**config.mk**
```make
export PLATFORM = ihp-sg13g2
export DESIGN_NAME = boot_sequencer
export DESIGN_NICKNAME = d
export VERILOG_FILES = /design/src/rtl/boot_sequencer.sv
export SDC_FILE = /design/constraint.sdc
export NUM_CORES = 1
export LEC_CHECK = 0
export BUFFER_PORTS_ARGS = -buffer_cell sg13g2_buf_2
export CORE_MARGIN = 25
export CORE_UTILIZATION = 55
export DETAILED_ROUTE_END_ITERATION = 12
export PLACE_DENSITY = 0.83
export SETUP_SLACK_MARGIN = 0.4
export SYNTH_ARGS = -nofsm -noshare
export SYNTH_HDL_FRONTEND = slang
export SYNTH_SLANG_ARGS = --single-unit
```
**constraint.sdc**
```tcl
create_clock -name clock -period 2.6 [get_ports clock]
set_input_delay 0.26 -clock clock [delete_from_list [all_inputs] [get_ports clock]]
set_output_delay 0.26 -clock clock [all_outputs]
set_load 0.02 [all_outputs]
```
**src/rtl/boot_sequencer.sv**
```systemverilog
// Boot/run sequencer: copies BOOT_WORDS bios words into instruction memory, then hands the port to the PC.
// Optional build macro BOOT_CHECKSUM_EN adds a trailing checksum word and the sticky ERROR state.
module boot_sequencer #(
    parameter int ADDR_WIDTH = 32,
    parameter int DATA_WIDTH = 32,
    parameter int BOOT_WORDS = 5
) (
    input  logic                  clock,
    input  logic                  reset,
    input  logic                  bios_valid,
    input  logic [DATA_WIDTH-1:0] bios_data,
    input  logic [ADDR_WIDTH-1:0] pc_address,
    input  logic                  hdu_enable,
    output logic [ADDR_WIDTH-1:0] mem_address,
    output logic [DATA_WIDTH-1:0] mem_data,
    output logic                  mem_cs,
    output logic                  mem_we,
    output logic                  mem_oe,
    output logic                  on_bios,
    output logic                  reset_regfile,
    output logic                  enable_pc,
    output logic                  boot_done,
    output logic                  boot_error
);

    typedef enum logic [1:0] {
        S_LOAD   = 2'd0,
        S_FINISH = 2'd1,
        S_RUN    = 2'd2,
        S_ERROR  = 2'd3
    } state_t;

    state_t                r_state, w_state_nxt;
    logic [ADDR_WIDTH-1:0] r_cnt, w_cnt_nxt;
    logic [ADDR_WIDTH-1:0] r_addr, w_addr_nxt;
    logic [DATA_WIDTH-1:0] r_data, w_data_nxt;
    logic                  r_we, w_we_nxt;
    logic                  r_oe, w_oe_nxt;
    logic                  r_on_bios, w_on_bios_nxt;
    logic                  r_rst_rf, w_rst_rf_nxt;
    logic                  r_done, w_done_nxt;

`ifdef BOOT_CHECKSUM_EN
    localparam logic [ADDR_WIDTH-1:0] CNT_CHK = ADDR_WIDTH'(BOOT_WORDS);
    logic [DATA_WIDTH-1:0] r_sum, w_sum_nxt;
    logic                  r_err, w_err_nxt;
`else
    localparam logic [ADDR_WIDTH-1:0] CNT_LAST = ADDR_WIDTH'(BOOT_WORDS - 1);
`endif

    always_comb begin
        w_state_nxt   = r_state;
        w_cnt_nxt     = r_cnt;
        w_addr_nxt    = r_addr;
        w_data_nxt    = r_data;
        w_we_nxt      = 1'b0;
        w_oe_nxt      = r_oe;
        w_on_bios_nxt = r_on_bios;
        w_rst_rf_nxt  = r_rst_rf;
        w_done_nxt    = 1'b0;
`ifdef BOOT_CHECKSUM_EN
        w_sum_nxt     = r_sum;
        w_err_nxt     = r_err;
`endif
        unique case (r_state)
            S_LOAD: begin
                if (bios_valid) begin
`ifdef BOOT_CHECKSUM_EN
                    // The word after the last data word is the checksum; it is never written.
                    if (r_cnt == CNT_CHK) begin
                        if (bios_data == r_sum) begin
                            w_state_nxt = S_FINISH;
                        end else begin
                            w_state_nxt = S_ERROR;
                            w_err_nxt   = 1'b1;
                        end
                    end else begin
                        w_we_nxt   = 1'b1;
                        w_addr_nxt = r_cnt;
                        w_data_nxt = bios_data;
                        w_cnt_nxt  = r_cnt + ADDR_WIDTH'(1);
                        w_sum_nxt  = r_sum + bios_data;
                    end
`else
                    w_we_nxt   = 1'b1;
                    w_addr_nxt = r_cnt;
                    w_data_nxt = bios_data;
                    w_cnt_nxt  = r_cnt + ADDR_WIDTH'(1);
                    if (r_cnt == CNT_LAST) begin
                        w_state_nxt = S_FINISH;
                    end
`endif
                end
            end
            S_FINISH: begin
                w_state_nxt   = S_RUN;
                w_oe_nxt      = 1'b1;
                w_on_bios_nxt = 1'b0;
                w_rst_rf_nxt  = 1'b0;
                w_done_nxt    = 1'b1;
            end
            S_RUN: begin
            end
            S_ERROR: begin
            end
            default: begin
                w_state_nxt = S_LOAD;
            end
        endcase
    end

    always_ff @(posedge clock) begin
        if (reset) begin
            r_state   <= S_LOAD;
            r_cnt     <= '0;
            r_addr    <= '0;
            r_data    <= '0;
            r_we      <= 1'b0;
            r_oe      <= 1'b0;
            r_on_bios <= 1'b1;
            r_rst_rf  <= 1'b1;
            r_done    <= 1'b0;
`ifdef BOOT_CHECKSUM_EN
            r_sum     <= '0;
            r_err     <= 1'b0;
`endif
        end else begin
            r_state   <= w_state_nxt;
            r_cnt     <= w_cnt_nxt;
            r_addr    <= w_addr_nxt;
            r_data    <= w_data_nxt;
            r_we      <= w_we_nxt;
            r_oe      <= w_oe_nxt;
            r_on_bios <= w_on_bios_nxt;
            r_rst_rf  <= w_rst_rf_nxt;
            r_done    <= w_done_nxt;
`ifdef BOOT_CHECKSUM_EN
            r_sum     <= w_sum_nxt;
            r_err     <= w_err_nxt;
`endif
        end
    end

    // In RUN the PC owns the address and the HDU gates PC loads without a register stage.
    assign mem_address   = (r_state == S_RUN) ? pc_address : r_addr;
    assign enable_pc     = (r_state == S_RUN) && hdu_enable;
    assign mem_data      = r_data;
    assign mem_cs        = 1'b0;
    assign mem_we        = r_we;
    assign mem_oe        = r_oe;
    assign on_bios       = r_on_bios;
    assign reset_regfile = r_rst_rf;
    assign boot_done     = r_done;
`ifdef BOOT_CHECKSUM_EN
    assign boot_error    = r_err;
`else
    assign boot_error    = 1'b0;
`endif

endmodule

```
==> impl_metrics.yaml, run 1 <==
finish:
  insertedDiodeCount: 0
  nFillCells: 760
  final_nets: 849
  area_growth_syn_to_layout_pct: 24.0
  finish.instance_area_um2: 11400
  final_non_filler_cells: 789
  final_layout_size_suffix_gt1_share_pct: 20.8
cts:
  cts_hold_repair.buffers: 0
  worst_skew_pair.late_latency_ps: 330
  cts_setup_buffers: 0
  clock_path_buffers: 2
  cell_at_the_root_of_the_clock_tree: "buf_4"
  clock_sinks: 102
  clock_tree_from_tritoncts: "done"
  h-tree-depth: 4
  worst_setup_hold_path_clk_slew_ps: 40
  ctsResizeCount: 0
  cts-buffers-inserted: 17
timing:
  report.final.hold_viol_count: 0
  rsz0062_at_grt: "no"
  final.setup.worst_slack_ps: 659
  drv_slew: 0
  timing.clock.skew_ps: 3.61
  tightestPinTransition_ps: 490
  fanout_violations: 1
  max_slew_margin_pct: 80.5
  clock.fmax_mhz: 515
  setup_tns_ps: 0
  finalWorstPathRequiredPeriod_ps: 1940
  setup_viol: 0
  timing.final.crit_share_pct: 74.6
status:
  status: "complete, but fails checks"
  violations: "fanout limit"
critical_path:
  timing.setup.critical_path_class: "flop to primary output"
  timing.reg2reg.setup_slack_ps: 750
  endpoint_kind: "primary output"
  timing.critical_path.required_ps: 2340
  timing.critical_path.mode_cell: "buf_1"
  cp_slowest_cell: "nor2b_1"
  worst-r2r-cell-count: 6
  worstPathCellList: "nor2b_1 > buf_1 > buf_1 > mux2_1 > buf_2"
  timing.rr.start: "r_cnt[8]"
  worstPathBufferInverterCount: 3
  critPathMaxStageDelay_ps: 370
  cp_max_fo: 8
  start_kind: "flop"
  worst_ep_arrival_time_ps: 1680
  rr_endpoint: "r_cnt[31]"
  timing.critical_path.max_delay_family: "buffers and inverters"
drt:
  detail_route.first_pass.iterations: 4
  post_drt_wl_per_cell_um: 24.4
  postRouteAntennaNets: 0
  detail_route.vias_per_cell: 5.32
  route.final.wire_length_um: 19300
  vias: 4194
  drcViolationCount: 0
  detailedRoute.firstIterationViolations: 205
placement:
  gp_congestion: 0.544
  placed_cells: 762
  dp.final_hpwl_um: 15700
  place_worst_setup_slack_ps: 807
  placed_area_um2: 10900
  io_buffer_count: 137
grt:
  antenna_found_initial: 0
  maximum_number_of_pins_on_one_net_before_global_route_repair: 17
  via_count_of_the_first_global_routing_pass: 4287
  grt_pass1_wl_um: 29200
  grt_overflow: 0
  gr-usage-all-layers_pct: 8.01
hold_path:
  min_to: "mem_data[28]"
  whs_path_depth: 3
  hp-class: "input pin to flop"
  worst_hold_startpoint: "bios_data[28]"
power:
  netSwitchingFraction_pct: 15.7
  cellInternalPower_mw: 2.69
  worst_ir_drop_vdd_v: 0.00278
  net-switching-power_uw: 500
  seq_power_share_pct: 67.8
  clockPowerShare_pct: 26.9
  proportion_of_power_drawn_by_combinational_gates_pct: 5.3
  power_leakage_nw: 350
  cellPowerDensity_nw_per_um2: 281
logic_synthesis:
  synth_area_per_cell_um2: 17.4
  part_of_the_yosys_area_used_for_sequential_elements_pct: 54.4
  synth_top_flop_cell: "dfrbpq_1"
  synthesis.area_um2: 9180
  netlist-cell-type-count: 32
  postSynthCellCount: 527
  synth_seq_cells: 102
  synth_warnings: 1
job:
  max_cap_violations: 0
floorplanning:
  vert_die_dim_um: 179
  dieArea_um2: 32100
  horizontal_die_dimension_um: 179
  placementRows: 33
  count_of_inserted_tapcells: 0
  initial_core_util_pct: 57.2
  ioPinCount: 140
  core_um2: 16000
==> power by group through the flow <==
stage	Sequential, mW	Clock (mW)	Combinational [mW]
CTS	2.17	0.873	0.167
global route	2.17	0.930	0.187
floorplan	2.20	0	0.0737
detailed placement	2.19	0	0.165
global placement	2.19	0	0.160
finish	2.17	0.859	0.169
==> how the worst max path moves through the flow <==
stage / end / start / slack (ps) / depth (start not counted)
after floorplan: r_cnt[30] / r_cnt[10] / 1280 / 8
after global placement: r_cnt[31] / r_cnt[10] / 900 / 6
after detailed placement: r_cnt[31] / r_cnt[8] / 810 / 6
after CTS: mem_address[19] / r_state[1] / 630 / 5
after global routing: mem_address[19] / r_state[1] / 510 / 5
final: mem_address[19] / r_state[1] / 660 / 5
==> synth_stat cells (7+ instances only) <==
master    instances  area, µm²
a21oi_1          74        671
and2_1            7       63.5
buf_1            34        247
buf_8             8        189
dfrbpq_1        102       5000
inv_1             7       38.1
mux2_1           33        599
nand2_1         139       1010
nand3_1           8       72.6
nand4_1          13        142
nor2_1           28        203
nor4_1           11        120
o21ai_1           9       81.6
or3_2             7        102
xnor2_1          10        145
xor2_1           12        174
==> registers in the layout, summed over array words and instances, names as in the netlist <==
signal         cells
mem_data          32
r_addr            32
r_cnt             32
r_state            2
boot_done          1
mem_oe             1
mem_we             1
reset_regfile      1
==> metrics by stage <==
step	util (%)	total power [mW]	hold WS [ps]
6_report	71.0	3.19	95.3
3_5_place_dp	68.2	2.36	290
5_1_grt	71.0	3.28	73.4
4_1_cts	71.0	3.21	79.0
2_1_floorplan	-	2.28	277
3_3_place_gp	68.2	2.35	279
==> cell usage in the layout (no fill, tap or decap), drive strengths merged, types with 12 or more instances in the layout <==
cell type    n
a21oi       75
buf        198
dfrbpq     102
inv         17
mux2        33
nand2      139
nand4       13
nor2        28
nor4        12
tiehi      102
xor2        12
==> cell families after synthesis <==
kind of cell	share of synthesized area, %
compound gates	8.49
mux	6.52
flops	54.4
other cells	0.158
buf+inv	6.38
simple gates	20.6
xor+xnor	3.48
==> layout make-up <==
type | count | area [µm²] | area share (%)
clock inverter | 10 | 54.4 | 0.478
sequential | 102 | 5000 | 43.9
multi-input combinational | 368 | 3590 | 31.5
timing repair buffer | 181 | 1560 | 13.7
inverter | 7 | 38.1 | 0.335
tie | 104 | 755 | 6.63
clock buffer | 17 | 392 | 3.44
==> routing by layer <==
metal	wire (µm)	share of wire, %	global-route usage, %
Metal4	578	3.0	0.199
Metal3	7030	37	10.4
Metal2	11600	60	22.9
Metal5	0	0	0
==> worst register-to-register path, delay by kind of cell, from the launching register on <==
kind                   cells  stage delay [ps]
flip-flops                 1              250
multiplexers               1              180
buffers and inverters      1              200
AND/OR/NAND/NOR            4             1100
No activity file was read; power rests on OpenSTA's default activity.
==> run 2: changes to the inputs <==
--- a/config.mk
+++ b/config.mk
@@ -7,9 +7,9 @@
 export LEC_CHECK = 0
 export BUFFER_PORTS_ARGS = -buffer_cell sg13g2_buf_2
 export CORE_MARGIN = 25
-export CORE_UTILIZATION = 55
+export CORE_UTILIZATION = 54
 export DETAILED_ROUTE_END_ITERATION = 12
-export PLACE_DENSITY = 0.83
+export PLACE_DENSITY = 0.82
 export SETUP_SLACK_MARGIN = 0.4
 export SYNTH_ARGS = -nofsm -noshare
 export SYNTH_HDL_FRONTEND = slang
==> constraint.sdc (replaced) <==
create_clock -name clock -period 1.99 [get_ports clock]
set_input_delay 0.199 -clock clock [delete_from_list [all_inputs] [get_ports clock]]
set_output_delay 0.199 -clock clock [all_outputs]
set_load 0.02 [all_outputs]
==> run 2 against run 1 <==
  * The flow still finishes with violations (fanout limit)
  * Hold slack got worse by 66 ps
  * Final area increased by 0.69%
  * Combinational power increased by 30%
  * Final cell count increased by 0.89%
  * Setup slack got worse by 140 ps
  * Sequential share of layout area decreased by 0.30 points
  * Total power increased by 30%
  * Clock skew about the same
  * Clock power increased by 30%
  * Critical path depth increased by 1
  * Critical endpoint is now r_cnt[31]
  * Highest routed layer unchanged
==> impl_metrics.yaml, run 2 (synthesis results as in run 1) <==
floorplanning:
  initial_core_util_pct: 55.1
  core_um2: 16700
  ioPinCount: 140
  placementRows: 34
  horizontal_die_dimension_um: 180
  dieArea_um2: 32500
  vert_die_dim_um: 180
  count_of_inserted_tapcells: 0
cts:
  clock_tree_from_tritoncts: "done"
  h-tree-depth: 4
  cts-buffers-inserted: 17
  worst_skew_pair.late_latency_ps: 340
  clock_sinks: 102
  clock_path_buffers: 2
  cell_at_the_root_of_the_clock_tree: "buf_4"
  cts_hold_repair.buffers: 0
  worst_setup_hold_path_clk_slew_ps: 40
placement:
  io_buffer_count: 137
  placed_cells: 765
  place_worst_setup_slack_ps: 473
  dp.final_hpwl_um: 15500
  gp_congestion: 0.545
finish:
  final_layout_size_suffix_gt1_share_pct: 21.4
  insertedDiodeCount: 0
  most_common_cell_after_layout_fill_and_taps_aside: "buf_2"
  area_growth_syn_to_layout_pct: 24.8
  final_nets: 856
  multiInputGateArea_um2: 3590
  final_non_filler_cells: 796
  final_cell_utilization_of_the_core_pct: 68.8
  most-common-layout-cells: "141 x buf_2, 139 x nand2_1, 102 x dfrbpq_1, 102 x tiehi, 74 x a21oi_1"
  register_area_um2: 5000
  nFillCells: 800
timing:
  max_slew_margin_pct: 79.7
  clock.fmax_mhz: 679
  finalWorstPathRequiredPeriod_ps: 1470
  tightestPinTransition_ps: 508
  report.final.hold_viol_count: 0
  rsz0062_at_grt: "no"
  timing.clock.skew_ps: 4.04
  drv_slew: 0
  timing.final.crit_share_pct: 74.0
  fanout_violations: 1
  setup_viol: 0
  final.setup.worst_slack_ps: 517
  setup_tns_ps: 0
power:
  cellPowerDensity_nw_per_um2: 363
  total_power_mw: 4.17
  worst_ir_drop_vdd_v: 0.0212
  clockPowerShare_pct: 26.8
  seq_power_share_pct: 67.9
  proportion_of_power_drawn_by_combinational_gates_pct: 5.3
  net-switching-power_uw: 644
  cellInternalPower_mw: 3.52
  netSwitchingFraction_pct: 15.5
  power_leakage_nw: 384
grt:
  grt_overflow: 0
  gr-usage-all-layers_pct: 7.73
  antenna_found_initial: 0
  maximum_number_of_pins_on_one_net_before_global_route_repair: 17
  grt_pass1_wl_um: 29200
  via_count_of_the_first_global_routing_pass: 4284
drt:
  route.final.wire_length_um: 19000
  detailedRoute.firstIterationViolations: 227
  detail_route.vias_per_cell: 5.25
  drcViolationCount: 0
  post_drt_wl_per_cell_um: 23.9
  postRouteAntennaNets: 0
  vias: 4179
  detail_route.first_pass.iterations: 4
job:
  max_cap_violations: 0
status:
  status: "complete, but fails checks"
  violations: "fanout limit"
critical_path:
  worst_ep_arrival_time_ps: 1690
  endpoint_kind: "flop"
  timing.critical_path.required_ps: 2210
  timing.setup.critical_path_class: "flop to flop"
  start_kind: "flop"
  cp_max_fo: 8
hold_path:
  hp-class: "input pin to flop"
-- run 2: changes by cell type in the layout (fill, tap and decap cells not counted) --
cell	change
buf_1	+2
buf_2	+4
buf_8	+1
nor2b_1	-1
nor2b_2	+1
-- run 2: worst paths after layout --
path                                    start            to  slack (ps)  depth (start not counted)
worst max register to register     r_state[0]     r_cnt[31]         520                          6
worst min register to register   mem_data[25]  mem_data[25]         300                          2
worst max-delay path               r_state[0]     r_cnt[31]         520                          6
worst min-delay path            bios_data[25]  mem_data[25]          30                          3
-- run 2: repair_timing --
action                                  in CTS  in global routing
resized for setup                            1                  0
setup buffers                                0                  4
pin swaps                                    0                  1
endpoints found under the setup margin      32                 35
-- run 2: metal layers --
| layer | global-route usage, % | routed length [µm] | up-vias |
|---|---|---|---|
| Metal5 | 0 | 0 | - |
| Metal4 | 0.311 | 509 | 0 |
| Metal3 | 9.58 | 6700 | 70 |
| Metal2 | 22.6 | 11800 | 1845 |
| Metal1 | - | - | 2264 |
-- run 2: cell type report --
| cell class | instances | share of cell area, % |
|---|---|---|
| Timing Repair Buffer | 188 | 14.3 |
| Sequential cell | 102 | 43.6 |
| Clock buffer | 17 | 3.42 |
| Inverter | 7 | 0.332 |
| Clock inverter | 10 | 0.475 |
| Tie cell | 104 | 6.58 |
| Multi-Input combinational cell | 368 | 31.3 |
-- run 2: per-stage QoR --
step,area [µm²],hold WS (ps)
after floorplan,9920,277
after global placement,11000,281
after detailed placement,11000,290
after CTS,11400,12.4
after global routing,11500,5.91
final,11500,29.5
-- run 2: power groups by stage --
stage | Combinational, mW | Sequential (mW) | Clock, mW
after floorplan | 0.0963 | 2.88 | 0
after global placement | 0.211 | 2.86 | 0
after detailed placement | 0.217 | 2.86 | 0
after CTS | 0.217 | 2.83 | 1.14
after global routing | 0.244 | 2.83 | 1.21
final | 0.220 | 2.83 | 1.12
-- run 2: critical path, stage by stage (launching register included) --
cell      delay [ps]
dfrbpq_1         210
nor2_1           180
and4_1           300
nand4_1          200
buf_1            180
nor3_2           110
mux2_1           170
==> run 3: changes to the inputs <==
==> constraint.sdc (replaced) <==
create_clock -name clock -period 1.4 [get_ports clock]
set_input_delay 0.14 -clock clock [delete_from_list [all_inputs] [get_ports clock]]
set_output_delay 0.14 -clock clock [all_outputs]
set_load 0.02 [all_outputs]
==> run 3 against run 2 <==
  * The run ends with fanout limit, setup timing unresolved
  * Clock power rose by 54%
  * Highest routed layer is now Metal5
  * First-iteration DRC count up 150%
  * Register-to-register slack got worse by 670 ps
  * Flip-flop and latch count is the same
==> impl_metrics.yaml, run 3 (synthesis results as in run 1) <==
status:
  status: "complete, but fails checks"
  violations: "fanout limit, setup timing"
finish:
  finish.instance_area_um2: 15100
  area_growth_syn_to_layout_pct: 64.8
  final_nets: 975
  final_cell_utilization_of_the_core_pct: 90.9
  final_layout_size_suffix_gt1_share_pct: 45.5
  nFillCells: 349
  most_common_cell_after_layout_fill_and_taps_aside: "buf_2"
  final_non_filler_cells: 915
  insertedDiodeCount: 0
  most-common-layout-cells: "140 x buf_2, 102 x tiehi, 91 x dfrbpq_1"
timing:
  timing.final.crit_share_pct: 111
  fanout_violations: 1
  max_slew_margin_pct: 89.1
  finalWorstPathRequiredPeriod_ps: 1550
  final.setup.worst_slack_ps: -150
  drv_slew: 0
  setup_viol: 13
  report.final.hold_viol_count: 0
  setup_tns_ps: -895
  rsz0062_at_grt: "yes"
  hold-worst-slack_ps: 250
  clock.fmax_mhz: 645
  tightestPinTransition_ps: 274
  timing.clock.skew_ps: 12.0
drt:
  wirelength_metal2_um: 17600
  detail_route.first_pass.iterations: 5
  detailedRoute.firstIterationViolations: 567
  detail_route.vias_per_cell: 6.62
  post_drt_wl_per_cell_um: 38.2
  route.final.wire_length_um: 34900
  routed-wl-metal4_um: 5190
  postRouteAntennaNets: 0
  drcViolationCount: 0
  vias: 6055
  metal3_wirelength_um: 12000
critical_path:
  timing.critical_path.required_ps: 1620
  timing.setup.critical_path_class: "flop to flop"
  cp_max_fo: 6
  worst_setup_path_startpoint: "r_cnt[8]"
  worst_ep_arrival_time_ps: 1770
  timing.rr.start: "r_cnt[8]"
  start_kind: "flop"
  endpoint_kind: "flop"
floorplanning:
  horizontal_die_dimension_um: 180
  count_of_inserted_tapcells: 0
  dieArea_um2: 32500
  vert_die_dim_um: 180
  ioPinCount: 140
  placementRows: 34
  initial_core_util_pct: 55.1
  core_um2: 16700
placement:
  dp.final_hpwl_um: 15800
  placed_cells: 782
  placed_area_um2: 11100
  place_worst_setup_slack_ps: 26.6
  io_buffer_count: 137
  gp_congestion: 0.541
hold_path:
  hp-class: "input pin to flop"
  worst_hold_startpoint: "bios_valid"
grt:
  maximum_number_of_pins_on_one_net_before_global_route_repair: 17
  grt_overflow: 0
  gr-usage-all-layers_pct: 10.7
  grt_pass1_wl_um: 39500
  via_count_of_the_first_global_routing_pass: 5182
  antenna_found_initial: 0
power:
  total_power_mw: 6.41
  worst_ir_drop_vdd_v: 0.0120
  power_leakage_nw: 289
  cellPowerDensity_nw_per_um2: 423
cts:
  worst_skew_pair.late_latency_ps: 350
  clock_path_buffers: 2
  worst_setup_hold_path_clk_slew_ps: 40
  clock_sinks: 102
  clock_tree_from_tritoncts: "done"
  cts-buffers-inserted: 17
  h-tree-depth: 4
  cell_at_the_root_of_the_clock_tree: "buf_4"
job:
  max_cap_violations: 0
[run 3: power breakdown]
part / total [mW] / internal (mW) / switching (mW)
registers: 4.03 / 4.00 / 0.0270
clock network: 1.72 / 0.887 / 0.832
logic: 0.662 / 0.325 / 0.337
[run 3: metal layers]
layer / GRT usage (%) / up-vias / part of all wire (%)
Metal5: 0 / - / 0.15
Metal4: 2.05 / 10 / 15
Metal3: 12.2 / 603 / 34
Metal2: 31.0 / 2939 / 51
Metal1: - / 2503 / -
[run 3: repair_timing]
item	in CTS	in global routing
resized for setup	131	215
hold buffers	33	0
endpoints found under the setup margin	114	131
pin swaps	26	82
setup buffers	45	28
hold endpoints to repair	33	0
[run 3: area by class of cell]
cell class	count	area (µm²)	area share, %
timing repair buffer	307	4550	30.0
multi-input combinational	368	4330	28.6
clock inverter	10	54.4	0.360
clock buffer	17	392	2.59
tie	104	755	4.99
sequential	102	5020	33.1
inverter	7	38.1	0.252
[run 3: worst max-delay path: stages (launching register included)]
cell and delay [ps]:
dfrbpq_2 250, nand4_1 190, nor4_2 190, nand4_1 200, buf_4 160, buf_2 90, buf_8 80, or3_2 180
a21oi_2 90
[run 3: final timing paths]
check	endpoint	slack (ps)	cells after the start
worst max-delay path	r_cnt[26]	-150	8
worst min-delay path	mem_we	250	5
worst max register to register	r_cnt[26]	-150	8
worst min register to register	r_addr[24]	300	2
